**config.mk**
```make
export PLATFORM = ihp-sg13g2
export DESIGN_NAME = cache_mem_arbiter
export DESIGN_NICKNAME = d
export VERILOG_FILES = /design/src/rtl/cache_mem_arbiter.sv
export SDC_FILE = /design/constraint.sdc
export NUM_CORES = 1
export LEC_CHECK = 0
export BUFFER_PORTS_ARGS = -buffer_cell sg13g2_buf_2
export CORE_ASPECT_RATIO = 1.75
export CORE_MARGIN = 35
export CORE_UTILIZATION = 44
export DETAILED_ROUTE_END_ITERATION = 8
export PLACE_DENSITY = 0.83
export SLEW_MARGIN = 20
export SYNTH_ARGS = -nofsm -noshare
export SYNTH_HDL_FRONTEND = slang
export SYNTH_SLANG_ARGS = --single-unit
```
**constraint.sdc**
```tcl
create_clock -name clk -period 1.3 [get_ports clk]
set_input_delay 0.13 -clock clk [delete_from_list [all_inputs] [get_ports clk]]
set_output_delay 0.13 -clock clk [all_outputs]
set_load 0.005 [all_outputs]
```
**src/rtl/cache_mem_arbiter.sv**
```systemverilog
// cache_mem_arbiter: shares one line-wide memory port between I-cache and D-cache.
// Define ARB_ROUND_ROBIN_EN for round-robin arbitration; otherwise D has fixed priority over I.
module cache_mem_arbiter #(
   parameter int ADDR_W = 16,
   parameter int LINE_W = 128
) (
   input  logic              clk,
   input  logic              reset,
   input  logic              i_read,
   input  logic [ADDR_W-1:0] i_addr,
   output logic [LINE_W-1:0] i_rdata,
   output logic              i_resp,
   input  logic              d_read,
   input  logic              d_write,
   input  logic [ADDR_W-1:0] d_addr,
   input  logic [LINE_W-1:0] d_wdata,
   output logic [LINE_W-1:0] d_rdata,
   output logic              d_resp,
   output logic              pmem_read,
   output logic              pmem_write,
   output logic [ADDR_W-1:0] pmem_addr,
   output logic [LINE_W-1:0] pmem_wdata,
   input  logic [LINE_W-1:0] pmem_rdata,
   input  logic              pmem_resp
);
   typedef enum logic [1:0] {IDLE, SERVE_I, SERVE_D} state_t;
   state_t              state_q, state_d;
   logic [ADDR_W-1:0]   addr_q, addr_d;
   logic [LINE_W-1:0]   wdata_q, wdata_d;
   logic                write_q, write_d;
   logic                pmem_read_q, pmem_read_d;
   logic                pmem_write_q, pmem_write_d;
   logic                d_req, grant_d;
`ifdef ARB_ROUND_ROBIN_EN
   logic                prio_i_q, prio_i_d;
`endif
   always_comb begin
      d_req = d_read | d_write;
`ifdef ARB_ROUND_ROBIN_EN
      grant_d = d_req & (~i_read | ~prio_i_q);
`else
      grant_d = d_req;
`endif
      state_d = state_q;
      addr_d  = addr_q;
      wdata_d = wdata_q;
      write_d = write_q;
      if (state_q == IDLE) begin
         if (grant_d) begin
            state_d = SERVE_D;
            addr_d  = d_addr;
            wdata_d = d_wdata;
            write_d = d_write;
         end else if (i_read) begin
            state_d = SERVE_I;
            addr_d  = i_addr;
            write_d = 1'b0;
         end
      end else if (pmem_resp) begin
         state_d = IDLE;
      end
      pmem_read_d  = (state_d != IDLE) & ~write_d;
      pmem_write_d = (state_d != IDLE) & write_d;
`ifdef ARB_ROUND_ROBIN_EN
      // favour whichever side did not win the latest grant
      prio_i_d = (state_q == IDLE && state_d == SERVE_D) ? 1'b1 :
                 (state_q == IDLE && state_d == SERVE_I) ? 1'b0 : prio_i_q;
`endif
   end
   always_ff @(posedge clk) begin
      if (reset) begin
         state_q      <= IDLE;
         addr_q       <= '0;
         wdata_q      <= '0;
         write_q      <= 1'b0;
         pmem_read_q  <= 1'b0;
         pmem_write_q <= 1'b0;
`ifdef ARB_ROUND_ROBIN_EN
         prio_i_q     <= 1'b0;
`endif
      end else begin
         state_q      <= state_d;
         addr_q       <= addr_d;
         wdata_q      <= wdata_d;
         write_q      <= write_d;
         pmem_read_q  <= pmem_read_d;
         pmem_write_q <= pmem_write_d;
`ifdef ARB_ROUND_ROBIN_EN
         prio_i_q     <= prio_i_d;
`endif
      end
   end
   assign pmem_read  = pmem_read_q;
   assign pmem_write = pmem_write_q;
   assign pmem_addr  = addr_q;
   assign pmem_wdata = wdata_q;
   assign i_resp     = (state_q == SERVE_I) & pmem_resp;
   assign d_resp     = (state_q == SERVE_D) & pmem_resp;
   assign i_rdata    = i_resp ? pmem_rdata : '0;
   assign d_rdata    = d_resp ? pmem_rdata : '0;
endmodule

```
# == Word-level counts from Yosys, hierarchy flattened ==
# Cells that the tools add are included.
# classes
n_addsub,0
n_mul,0
div,0
magnitude_cmp,0
n_eq_ne,2
n_shift,0
n_mux,11
n_bitwise,6
reduce_logical,5
# op_table
op,count
$mux 128,2
$mux 16,2
$mux 2,4
$and 1x1->1,4
$reduce_and 2->1,2
$reduce_bool 2->1,2
$mux 1,3
$eq 2x1->1 const B,1
$eq 2x2->1 const B,1
$logic_not 2->1,1
$not 1->1,1
$or 1x1->1,1
# word_totals
register_bits,149
latch_bits,0
mem_bits_rw,0
mem_bits_ro,0
input_bits,294
out_inout_bits,404
word_cells,30
n_memories,0

# == Longest topological paths before layout ==
# Gate-level depths: netlist of the first run.
# logic_depth
depth_word,5
mapped_depth,7
ltp_nobuf,4

# == Least setup slack after synthesis of the first run ==
# OpenSTA, ideal clock, no wires.
# synth_timing
kind,register to register
startpoint,reg state_q[1]
endpoint,reg wdata_q[100] (netlist: pmem_wdata[100])
setup_time_ns,0.128
arrival_time_ns,0.842
required_ns,1.172
path_slack_ns,0.329
path_stages_with_launch,8
n_path_buf,3
synth_period_minus_slack_ns,0.971
path_cell_list,dfrbpq_1 or2_1 buf_4 nor2_2 buf_16 buf_16 nand2_2 a21oi_2
# synth_via
elab_chain_len,2
# synth_rtl
element,line_no,text
"start, declared",27,"state_t state_q, state_d;"
"start signal, assigned",82,state_q <= state_d;
$logic_not 2->1,48,if (state_q == IDLE) begin
$reduce_and 2->1 (no line),-,
"end signal, assigned",84,wdata_q <= wdata_d;
"end, declared",29,"logic [LINE_W-1:0] wdata_q, wdata_d;"
# No other way between the ends.
# A chain may end at the register's enable or synchronous reset.

# == Worst setup path in the final report of the first run ==
# layout_timing
startpoint,reg state_q[0]
endpoint,out d_rdata[26]
# layout_via
elab_chain_len,3
# layout_rtl
element,line_no,text
$eq 2x2->1,98,assign d_resp = (state_q == SERVE_D) & pmem_resp;
$and 1x1->1,98,
$mux 128,100,assign d_rdata = d_resp ? pmem_rdata : '0;
"end, declared",17,"output logic [LINE_W-1:0] d_rdata,"
# No other way between the ends.

==> impl_metrics.yaml, run 1 <==
status:
  status: "finished with violations"
  violations: "fanout limit, setup timing"
critical_path:
  cp_data_arrival_time_ns: 1.23
  crit_fanout: 8
  cpMostUsedCell: "buf_8"
  setup.worst_path.end_class: "output port"
  worst_path_largest_cell_delay_ns: 0.18
  cp_cell_sequence: "inv_2 > and3_1 > buf_8 > buf_8 > buf_8 > and2_1 > buf_2"
  r2r_cells: 8
  required_ns: 1.17
  worstSetupPathType: "flip-flop to output port"
  cp_slowest_cell: "dfrbpq_2"
  critPathLaunchType: "flip-flop"
sta:
  period_minus_slack_ns: 1.36
  finClkSkew_ns: 0.00849
  max_freq_mhz: 736
  post-route-period-util_pct: 104
  tightest_slew_ns: 0.281
  tns_ns: -2.92
  drv_fanout: 1
  hold_violations: 0
  rsz0062_at_grt: "yes"
  setup_viol: 171
  drv_slew: 0
  setup_ws_ns: -0.0581
  relSlewSlack_pct: 88.8
logic_synthesis:
  synth_top_area_share_pct: 46.6
  ys_types: 23
  ys_seq_elements: 149
  yosysTopAreaCell: "dfrbpq_1"
  synth_area_um2: 15700
  ys_warn_count: 1
  avgSynthCellArea_um2: 16.3
  ys_top_cells_by_area: "dfrbpq_1, and2_1, a21oi_2"
  ys_seq_area_share_pct: 46.6
  synthCells: 962
power:
  irDropWorstVdd_uv: 9440
  p_total_mw: 15.0
  p_leak_nw: 775
  p_per_area_nw_per_um2: 523
detailed_routing:
  via_per_inst: 6.16
  drtIter0Drc: 1354
  wire_per_inst_um: 47.0
  drt_wl_total_um: 97100
  drcViolationCount: 0
  ant_nets: 0
  drtPass1Iterations: 5
  vias: 12726
place:
  placed_cells: 1866
  port_buffers: 697
  gp_congestion: 0.802
  post-dp-hpwl_um: 68800
  place_ws_ns: 0.106
clock_network:
  numCtsBuffers: 49
  root_buffer: "buf_8"
  ctsHtreeMaxLevel: 5
  clockBufferDepth: 3
  cts_tree: "built"
  cts_sinks: 149
  insertion_delay_ns: 0.37
  path_clk_slew_ns: 0.03
finish:
  nets: 2349
  fill_cells: 1058
  multiInputGateArea_um2: 7190
  seq_area_um2: 7300
  fin_util_pct: 82.3
  finalNonFillerCells: 2066
  area.growth.synth_to_final_pct: 83.6
  drive_above_1_share_pct: 51.4
floorplan:
  rows: 65
  core-area_um2: 34900
  die_w_um: 213
  io_pins: 698
  dieArea_um2: 67900
  die_h_um: 320
  tap_cells: 0
  start_util_pct: 44.8
global_routing:
  grt_use_total_pct: 17.2
  grt_pass1_vias: 11498
  antenna_found_initial: 2
  grt_overflow: 0
  grt_max_degree: 17
  grt_first_pass_wirelength_um: 120000
worst_hold_path:
  min_path_type: "primary input to flip-flop"
  min_path_cells: 4
job:
  maxCapViolations: 0
## cells in the final DEF (no fill, tap or decap), drive strengths merged
cell type / synthesis / routed
buf: 80 / 893
dfrbpq: 149 / 149
inv: 3 / 14
tiehi: 1 / 149
or2: 2 / 2
nand3: 1 / 1
nor2: 40 / 40
mux2: 16 / 16
and3: 1 / 1
and2: 257 / 257
antennanp: 0 / 2
dlygate4sd3: 0 / 130
nand2: 258 / 258
a21oi: 132 / 132
a22oi: 1 / 1
nor3: 19 / 19
o21ai: 2 / 2
## per-stage QoR
step                      area, µm²  hold slack [ns]
after floorplan               16700            0.229
after global placement        23100            0.284
after detailed placement      23100            0.288
after CTS                     28100           0.0207
after global routing          28700           0.0113
final                         28700           0.0593
## flip-flops by register name, summed over array words and instances, names as in the netlist
register and flops:
pmem_addr 16, pmem_wdata 128, pmem_read 1, state_q 2, write_q 1, pmem_write 1
## layout make-up
type,instances,area share [%]
Timing Repair Buffer,974,40.3
Sequential cell,149,25.4
Multi-Input combinational cell,729,25.0
Clock buffer,49,5.23
Tie cell,149,3.76
Clock inverter,11,0.208
Inverter,3,0.0631
Antenna cell,2,0.0379
## cell families (layout without fill, tap and decap cells)
group           Yosys count  in the layout  share of synthesized area (%)
compound gates          135            135                           11.3
buf+inv                  83           1037                           7.64
flops                   149            149                           46.6
mux                      16             16                           1.85
other cells               1            151                         0.0464
simple gates            578            578                           32.5
## path summary, 6_finish.rpt
path,endpoint,from,slack (ns)
min reg2reg,pmem_wdata[116]$_SDFFE_PP0P_,pmem_wdata[116]$_SDFFE_PP0P_,0.30
max reg2reg,pmem_wdata[40]$_SDFFE_PP0P_,state_q[0]$_SDFF_PP0_,0.01
min,pmem_addr[8]$_SDFFE_PP0P_,d_addr[8],0.06
max,d_rdata[26],state_q[0]$_SDFF_PP0_,-0.06
## report_power, final
part	internal (mW)	total [mW]	switching, mW
Sequential	6.66	6.82	0.156
Combinational	1.37	2.80	1.43
Clock	3.67	5.40	1.73
## routing by layer
metal | track usage [%] | up-vias | routed length, µm
Metal5 | 0.169 | - | 370
Metal4 | 3.96 | 46 | 12600
Metal3 | 25.9 | 1177 | 41900
Metal2 | 40.4 | 6285 | 42300
Metal1 | - | 5218 | -
## worst max-delay path, delay by kind of cell, from the launching register on
kind / cells / cell delay, ns
simple gates: 2 / 0.23
buf+inv: 5 / 0.44
flops: 1 / 0.18
## cell usage after synthesis, drive strengths merged
cell type,number
nor3,19
tiehi,1
a22oi,1
inv,3
or2,2
a21oi,132
o21ai,2
mux2,16
buf,80
and2,257
dfrbpq,149
nor2,40
nand3,1
and3,1
nand2,258
## repair_timing
action                                  in CTS  in global routing
hold endpoints to repair                   131                  0
hold buffers                               130                  0
setup buffers                                3                  5
pin swaps                                   65                 53
gates resized for setup                    138                 68
endpoints found under the setup margin     250                258
Power figures use the tool's default switching activity.
==> run 2: changes to the inputs <==
Settings changed: CORE_ASPECT_RATIO 1.75 to 1.4.
==> run 2 against run 1 <==
Against the previous run: the run still ends with fanout limit, setup timing unresolved; via count is 0.75% higher; sequential power barely moved; cell area up 2.2%; combinational power about the same; critical path type unchanged; critical endpoint is now d_rdata[17]; die area shrank 0.98%.
==> impl_metrics.yaml, run 2 (synthesized netlist as in run 1, its figures left out) <==
floorplan:
  rows: 58
  dieArea_um2: 67300
  io_pins: 698
  start_util_pct: 44.8
  tap_cells: 0
  die_h_um: 293
  core-area_um2: 34900
  die_w_um: 229
sta:
  tightest_slew_ns: 0.268
  post-route-period-util_pct: 110
  tns_ns: -8.64
  drv_fanout: 1
  setup_ws_ns: -0.128
  finClkSkew_ns: 0.00691
  hold_violations: 0
  setup_viol: 213
  period_minus_slack_ns: 1.43
  relSlewSlack_pct: 89.3
  rsz0062_at_grt: "yes"
  whs_ns: 0.0506
  drv_slew: 0
  max_freq_mhz: 700
finish:
  area.growth.synth_to_final_pct: 87.6
  nets: 2369
  final_common_cell: "buf_2"
  layout_common_cells: "buf_2, and2_1, nand2_1"
  fin_util_pct: 84.1
  largest_reg_flops: 128
  seq_area_um2: 7300
  drive_above_1_share_pct: 51.2
  multiInputGateArea_um2: 7180
  fill_cells: 1024
  diodes: 0
global_routing:
  grt_use_total_pct: 17.7
  grt_overflow: 0
  grt_max_degree: 17
  grt_first_pass_wirelength_um: 122000
  antenna_found_initial: 0
  grt_pass1_vias: 11553
critical_path:
  rrSetupSlack_ns: 0.06
  reg2reg_from: "state_q[1]$_SDFF_PP0_"
  rr_endpoint: "pmem_wdata[35]$_SDFFE_PP0P_"
  crit_start: "state_q[0]$_SDFF_PP0_"
  cp_data_arrival_time_ns: 1.30
  setup.worst_path.end_class: "output port"
  required_ns: 1.17
  worstSetupPathType: "flip-flop to output port"
  crit_fanout: 7
  r2r_cells: 8
  critPathLaunchType: "flip-flop"
place:
  gp_congestion: 0.812
  post-dp-hpwl_um: 70000
  place_ws_ns: -0.0200
  port_buffers: 697
clock_network:
  ctsHtreeMaxLevel: 5
  cts_sinks: 149
  cts_tree: "built"
  clockBufferDepth: 3
  path_clk_slew_ns: 0.03
  insertion_delay_ns: 0.36
  numCtsBuffers: 49
  root_buffer: "buf_8"
detailed_routing:
  vias: 12822
  drcViolationCount: 0
  ant_nets: 0
  via_per_inst: 6.15
  drtPass1Iterations: 5
  drt_wl_total_um: 99600
  drtIter0Drc: 1505
  wire_per_inst_um: 47.8
power:
  p_leak_nw: 756
  irDropWorstVdd_uv: 11200
  p_total_mw: 15.1
  p_per_area_nw_per_um2: 515
worst_hold_path:
  min_from: "i_read"
  min_to: "state_q[0]$_SDFF_PP0_"
  min_path_type: "primary input to flip-flop"
  min_path_cells: 4
status:
  violations: "fanout limit, setup timing"
  status: "finished with violations"
job:
  maxCapViolations: 0
## run 2: changes by cell type in the layout (fill, tap and decap cells not counted), sizes merged
| cell | previous run | this run |
|---|---|---|
| antennanp | 2 | 0 |
| buf | 893 | 913 |
## run 2: how the worst max path moves through the flow
stage	to	slack, ns
floorplan	pmem_wdata[100]$_SDFFE_PP0P_	0.33
global placement	pmem_wdata[42]$_SDFFE_PP0P_	0.14
detailed placement	pmem_wdata[124]$_SDFFE_PP0P_	-0.02
CTS	d_rdata[42]	-0.08
global route	d_rdata[17]	-0.20
finish	d_rdata[17]	-0.13
## run 2: routing by layer
layer | vias up | GRT usage (%) | wire length (µm)
Metal5 | - | 0.495 | 420
Metal4 | 56 | 6.61 | 14300
Metal3 | 1208 | 25.1 | 40700
Metal2 | 6303 | 40.6 | 44100
Metal1 | 5255 | - | -
## run 2: timing repair
item / CTS / global route
resized for setup: 161 / 83
hold buffers: 130 / 0
hold endpoints to repair: 131 / 0
setup buffers: 11 / 14
pin swaps: 59 / 67
setup endpoints to repair: 263 / 313
cloned: 0 / 0
## run 2: layout make-up
type / instances / area share (%)
clock inverter: 11 / 0.204
timing repair buffer: 994 / 41.6
multi-input combinational: 729 / 24.4
sequential: 149 / 24.9
tie: 149 / 3.68
clock buffer: 49 / 5.12
inverter: 3 / 0.0618
## run 2: worst max-delay path, cell delays in order, from the launching register on
cell and delay [ns]:
dfrbpq_2 0.19, inv_2 0.04, and3_2 0.17, buf_8 0.12, buf_8 0.09, buf_2 0.09, and2_1 0.13, buf_2 0.10
## run 2: through the flow
| stage | cells | area [µm²] |
|---|---|---|
| 2_1_floorplan | 1110 | 16700 |
| 6_report | 2084 | 29400 |
| 3_3_place_gp | 1868 | 23100 |
| 5_1_grt | 2084 | 29400 |
| 3_5_place_dp | 1871 | 23100 |
| 4_1_cts | 2072 | 28500 |
## run 2: power by group
| group | internal (mW) | total (mW) | switching, mW |
|---|---|---|---|
| Sequential | 6.66 | 6.81 | 0.149 |
| Clock | 3.67 | 5.49 | 1.82 |
| Combinational | 1.38 | 2.82 | 1.44 |
==> run 3: changes to the inputs <==
Settings changed: ABC_AREA set to 1, CORE_UTILIZATION 44 to 43, PLACE_DENSITY 0.83 to 0.84.
==> run 3 against run 2 <==
Against the previous run: the flow still finishes with violations (fanout limit, setup timing); area after synthesis shrank 6.4%; setup slack better by 0.054 ns; clock power barely moved; critical path type unchanged.
==> impl_metrics.yaml, run 3 <==
status:
  status: "finished with violations"
  violations: "fanout limit, setup timing"
sta:
  period_minus_slack_ns: 1.37
  max_freq_mhz: 728
  hold_violations: 0
  setup_ws_ns: -0.0736
  post-route-period-util_pct: 106
  setup_viol: 18
  tns_ns: -0.285
  finClkSkew_ns: 0.00877
  relSlewSlack_pct: 91.6
  drv_slew: 0
  tightest_slew_ns: 0.211
  rsz0062_at_grt: "yes"
  drv_fanout: 1
critical_path:
  r2r_cells: 8
  cp_slowest_cell: "dfrbpq_2"
  worstSetupPathType: "flip-flop to output port"
  required_ns: 1.17
  setup.worst_path.end_class: "output port"
  rrSetupSlack_ns: 0.05
  crit_fanout: 8
  worst_path_largest_cell_delay_ns: 0.20
  cp_cell_sequence: "nand2_2 > nor2_2 > inv_4 > buf_4 > buf_1 > nor2_1 > buf_2"
  critPathLaunchType: "flip-flop"
  cp_data_arrival_time_ns: 1.24
clock_network:
  path_clk_slew_ns: 0.03
  numCtsBuffers: 49
  cts_tree: "built"
  ctsHtreeMaxLevel: 5
  clockBufferDepth: 3
  root_buffer: "buf_8"
  insertion_delay_ns: 0.37
  cts_sinks: 149
power:
  p_per_area_nw_per_um2: 554
  irDropWorstVdd_uv: 14800
  netSwitchingPower_mw: 3.47
  p_leak_nw: 722
  p_total_mw: 15.1
  pwr-share-clk_pct: 36.4
  internal_power_mw: 11.6
  pwr-share-seq_pct: 46.4
  swShare_pct: 23.0
  comb_power_share_pct: 17.2
logic_synthesis:
  synth_area_um2: 14700
  synth_compound_area_share_pct: 17.9
  ys_seq_area_share_pct: 49.8
  synthMuxAreaShare_pct: 0
  synth-simple-area-share_pct: 16.6
  synthXorXnorAreaFrac_pct: 0
  ys_warn_count: 1
  synthCells: 1109
  synth_top_area_share_pct: 49.8
  ys_types: 17
  yosys-top-cells-count: "inv_1, nor2_1, dfrbpq_1, a21oi_1, o21ai_1"
  synth_comb_area_leader: "compound AO/OA/AOI/OAI gates"
  yosysTopAreaCell: "dfrbpq_1"
  ys.flop_type: "dfrbpq_1"
  synth_most_common_cell: "inv_1"
  avgSynthCellArea_um2: 13.2
  ys_top_cells_by_area: "dfrbpq_1, nor2_1, inv_1"
  ys_seq_elements: 149
global_routing:
  grt_overflow: 0
  antenna_found_initial: 1
  grt_pass1_vias: 11542
  grt_use_total_pct: 17.6
  grt_max_degree: 17
  grt_first_pass_wirelength_um: 119000
detailed_routing:
  drt_wl_total_um: 97300
  wl_metal2_um: 43200
  drcViolationCount: 0
  ant_nets: 0
  vias: 13317
  wire_per_inst_um: 44.2
  drtPass1Iterations: 6
  via_per_inst: 6.05
  route.metal4.wl_um: 14400
  drtIter0Drc: 1575
  metal3WireLength_um: 38600
place:
  place_ws_ns: 0.139
  place_area_um2: 22300
  gp_congestion: 0.803
  port_buffers: 697
  post-dp-hpwl_um: 70000
  placed_cells: 2008
finish:
  fin_area_um2: 27200
  final_common_cell: "buf_2"
  largest_reg_flops: 128
  area.growth.synth_to_final_pct: 85.8
  fill_cells: 1074
  nets: 2484
  layout_common_cells: "buf_2, inv_1, tiehi"
  finalNonFillerCells: 2200
  drive_above_1_share_pct: 42.9
floorplan:
  start_util_pct: 43.7
  die_h_um: 288
  tap_cells: 0
  die_w_um: 226
  core-area_um2: 33500
  io_pins: 698
  rows: 57
  dieArea_um2: 65200
worst_hold_path:
  min_path_type: "primary input to flip-flop"
  min_path_cells: 3
job:
  maxCapViolations: 0
## run 3: changes by cell type after synthesis, sizes merged, moves of 12 or more
| cell | change |
|---|---|
| inv | +261 |
| and2 | -257 |
| nand2 | -232 |
| nor2 | +221 |
| o21ai | +142 |
| nor2b | +35 |
| nor3 | -19 |
| mux2 | -16 |
| a21oi | +12 |
## run 3: metal layers
metal / GRT usage, % / share of wire [%]
Metal4: 4.01 / 15
Metal5: 0.582 / 1.2
Metal3: 25.5 / 40
Metal2: 42.3 / 44
## run 3: power groups by stage
stage	registers [mW]	clock network [mW]	logic [mW]
final	7.00	5.49	2.60
after global routing	7.02	5.69	2.75
after CTS	6.95	5.32	2.26
after detailed placement	6.99	0	1.97
after global placement	6.97	0	1.92
after floorplan	6.96	0	0.826
## run 3: cell type report
type / count / area [µm²] / share of cell area (%)
Clock buffer: 49 / 1500 / 5.52
Antenna cell: 1 / 5.44 / 0.0200
Clock inverter: 11 / 59.9 / 0.220
Inverter: 264 / 1450 / 5.31
Multi-Input combinational cell: 614 / 5480 / 20.1
Tie cell: 149 / 1080 / 3.97
Sequential cell: 149 / 7300 / 26.8
Timing Repair Buffer: 963 / 10300 / 38.0
## run 3: final timing paths
path | endpoint | start
max | d_rdata[74] | state_q[1]$_SDFF_PP0_
min | pmem_wdata[27]$_SDFFE_PP0P_ | d_wdata[27]
max reg2reg | pmem_addr[11]$_SDFFE_PP0P_ | state_q[1]$_SDFF_PP0_
min reg2reg | pmem_wdata[0]$_SDFFE_PP0P_ | pmem_wdata[0]$_SDFFE_PP0P_
## run 3: worst max-delay path: cells and delay by family, from the launching register on
family,cells,cell delay [ns]
flip-flops,1,0.20
buffers and inverters,4,0.44
AND/OR/NAND/NOR,3,0.25
## run 3: repair_timing
item	in CTS	in global routing
setup buffers	7	6
cloned	0	0
resized for setup	68	185
endpoints found under the setup margin	232	262
hold buffers	116	4
pin swaps	2	7
endpoints found under the hold margin	117	4
## run 3: logic make-up (layout without fill, tap and decap cells)
family                 count (synthesis)  after routing
flip-flops                           149            149
other                                  1            150
AO/OA/AOI/OAI                        289            289
AND/OR/NAND/NOR                      325            325
buffers and inverters                345           1287
## run 3: through the flow
stage               hold WS [ns]  util, %
floorplan                  0.186        -
global placement           0.273     66.4
detailed placement         0.277     66.5
CTS                     0.000352     77.7
global route            -0.00984     81.3
finish                    0.0103     81.3
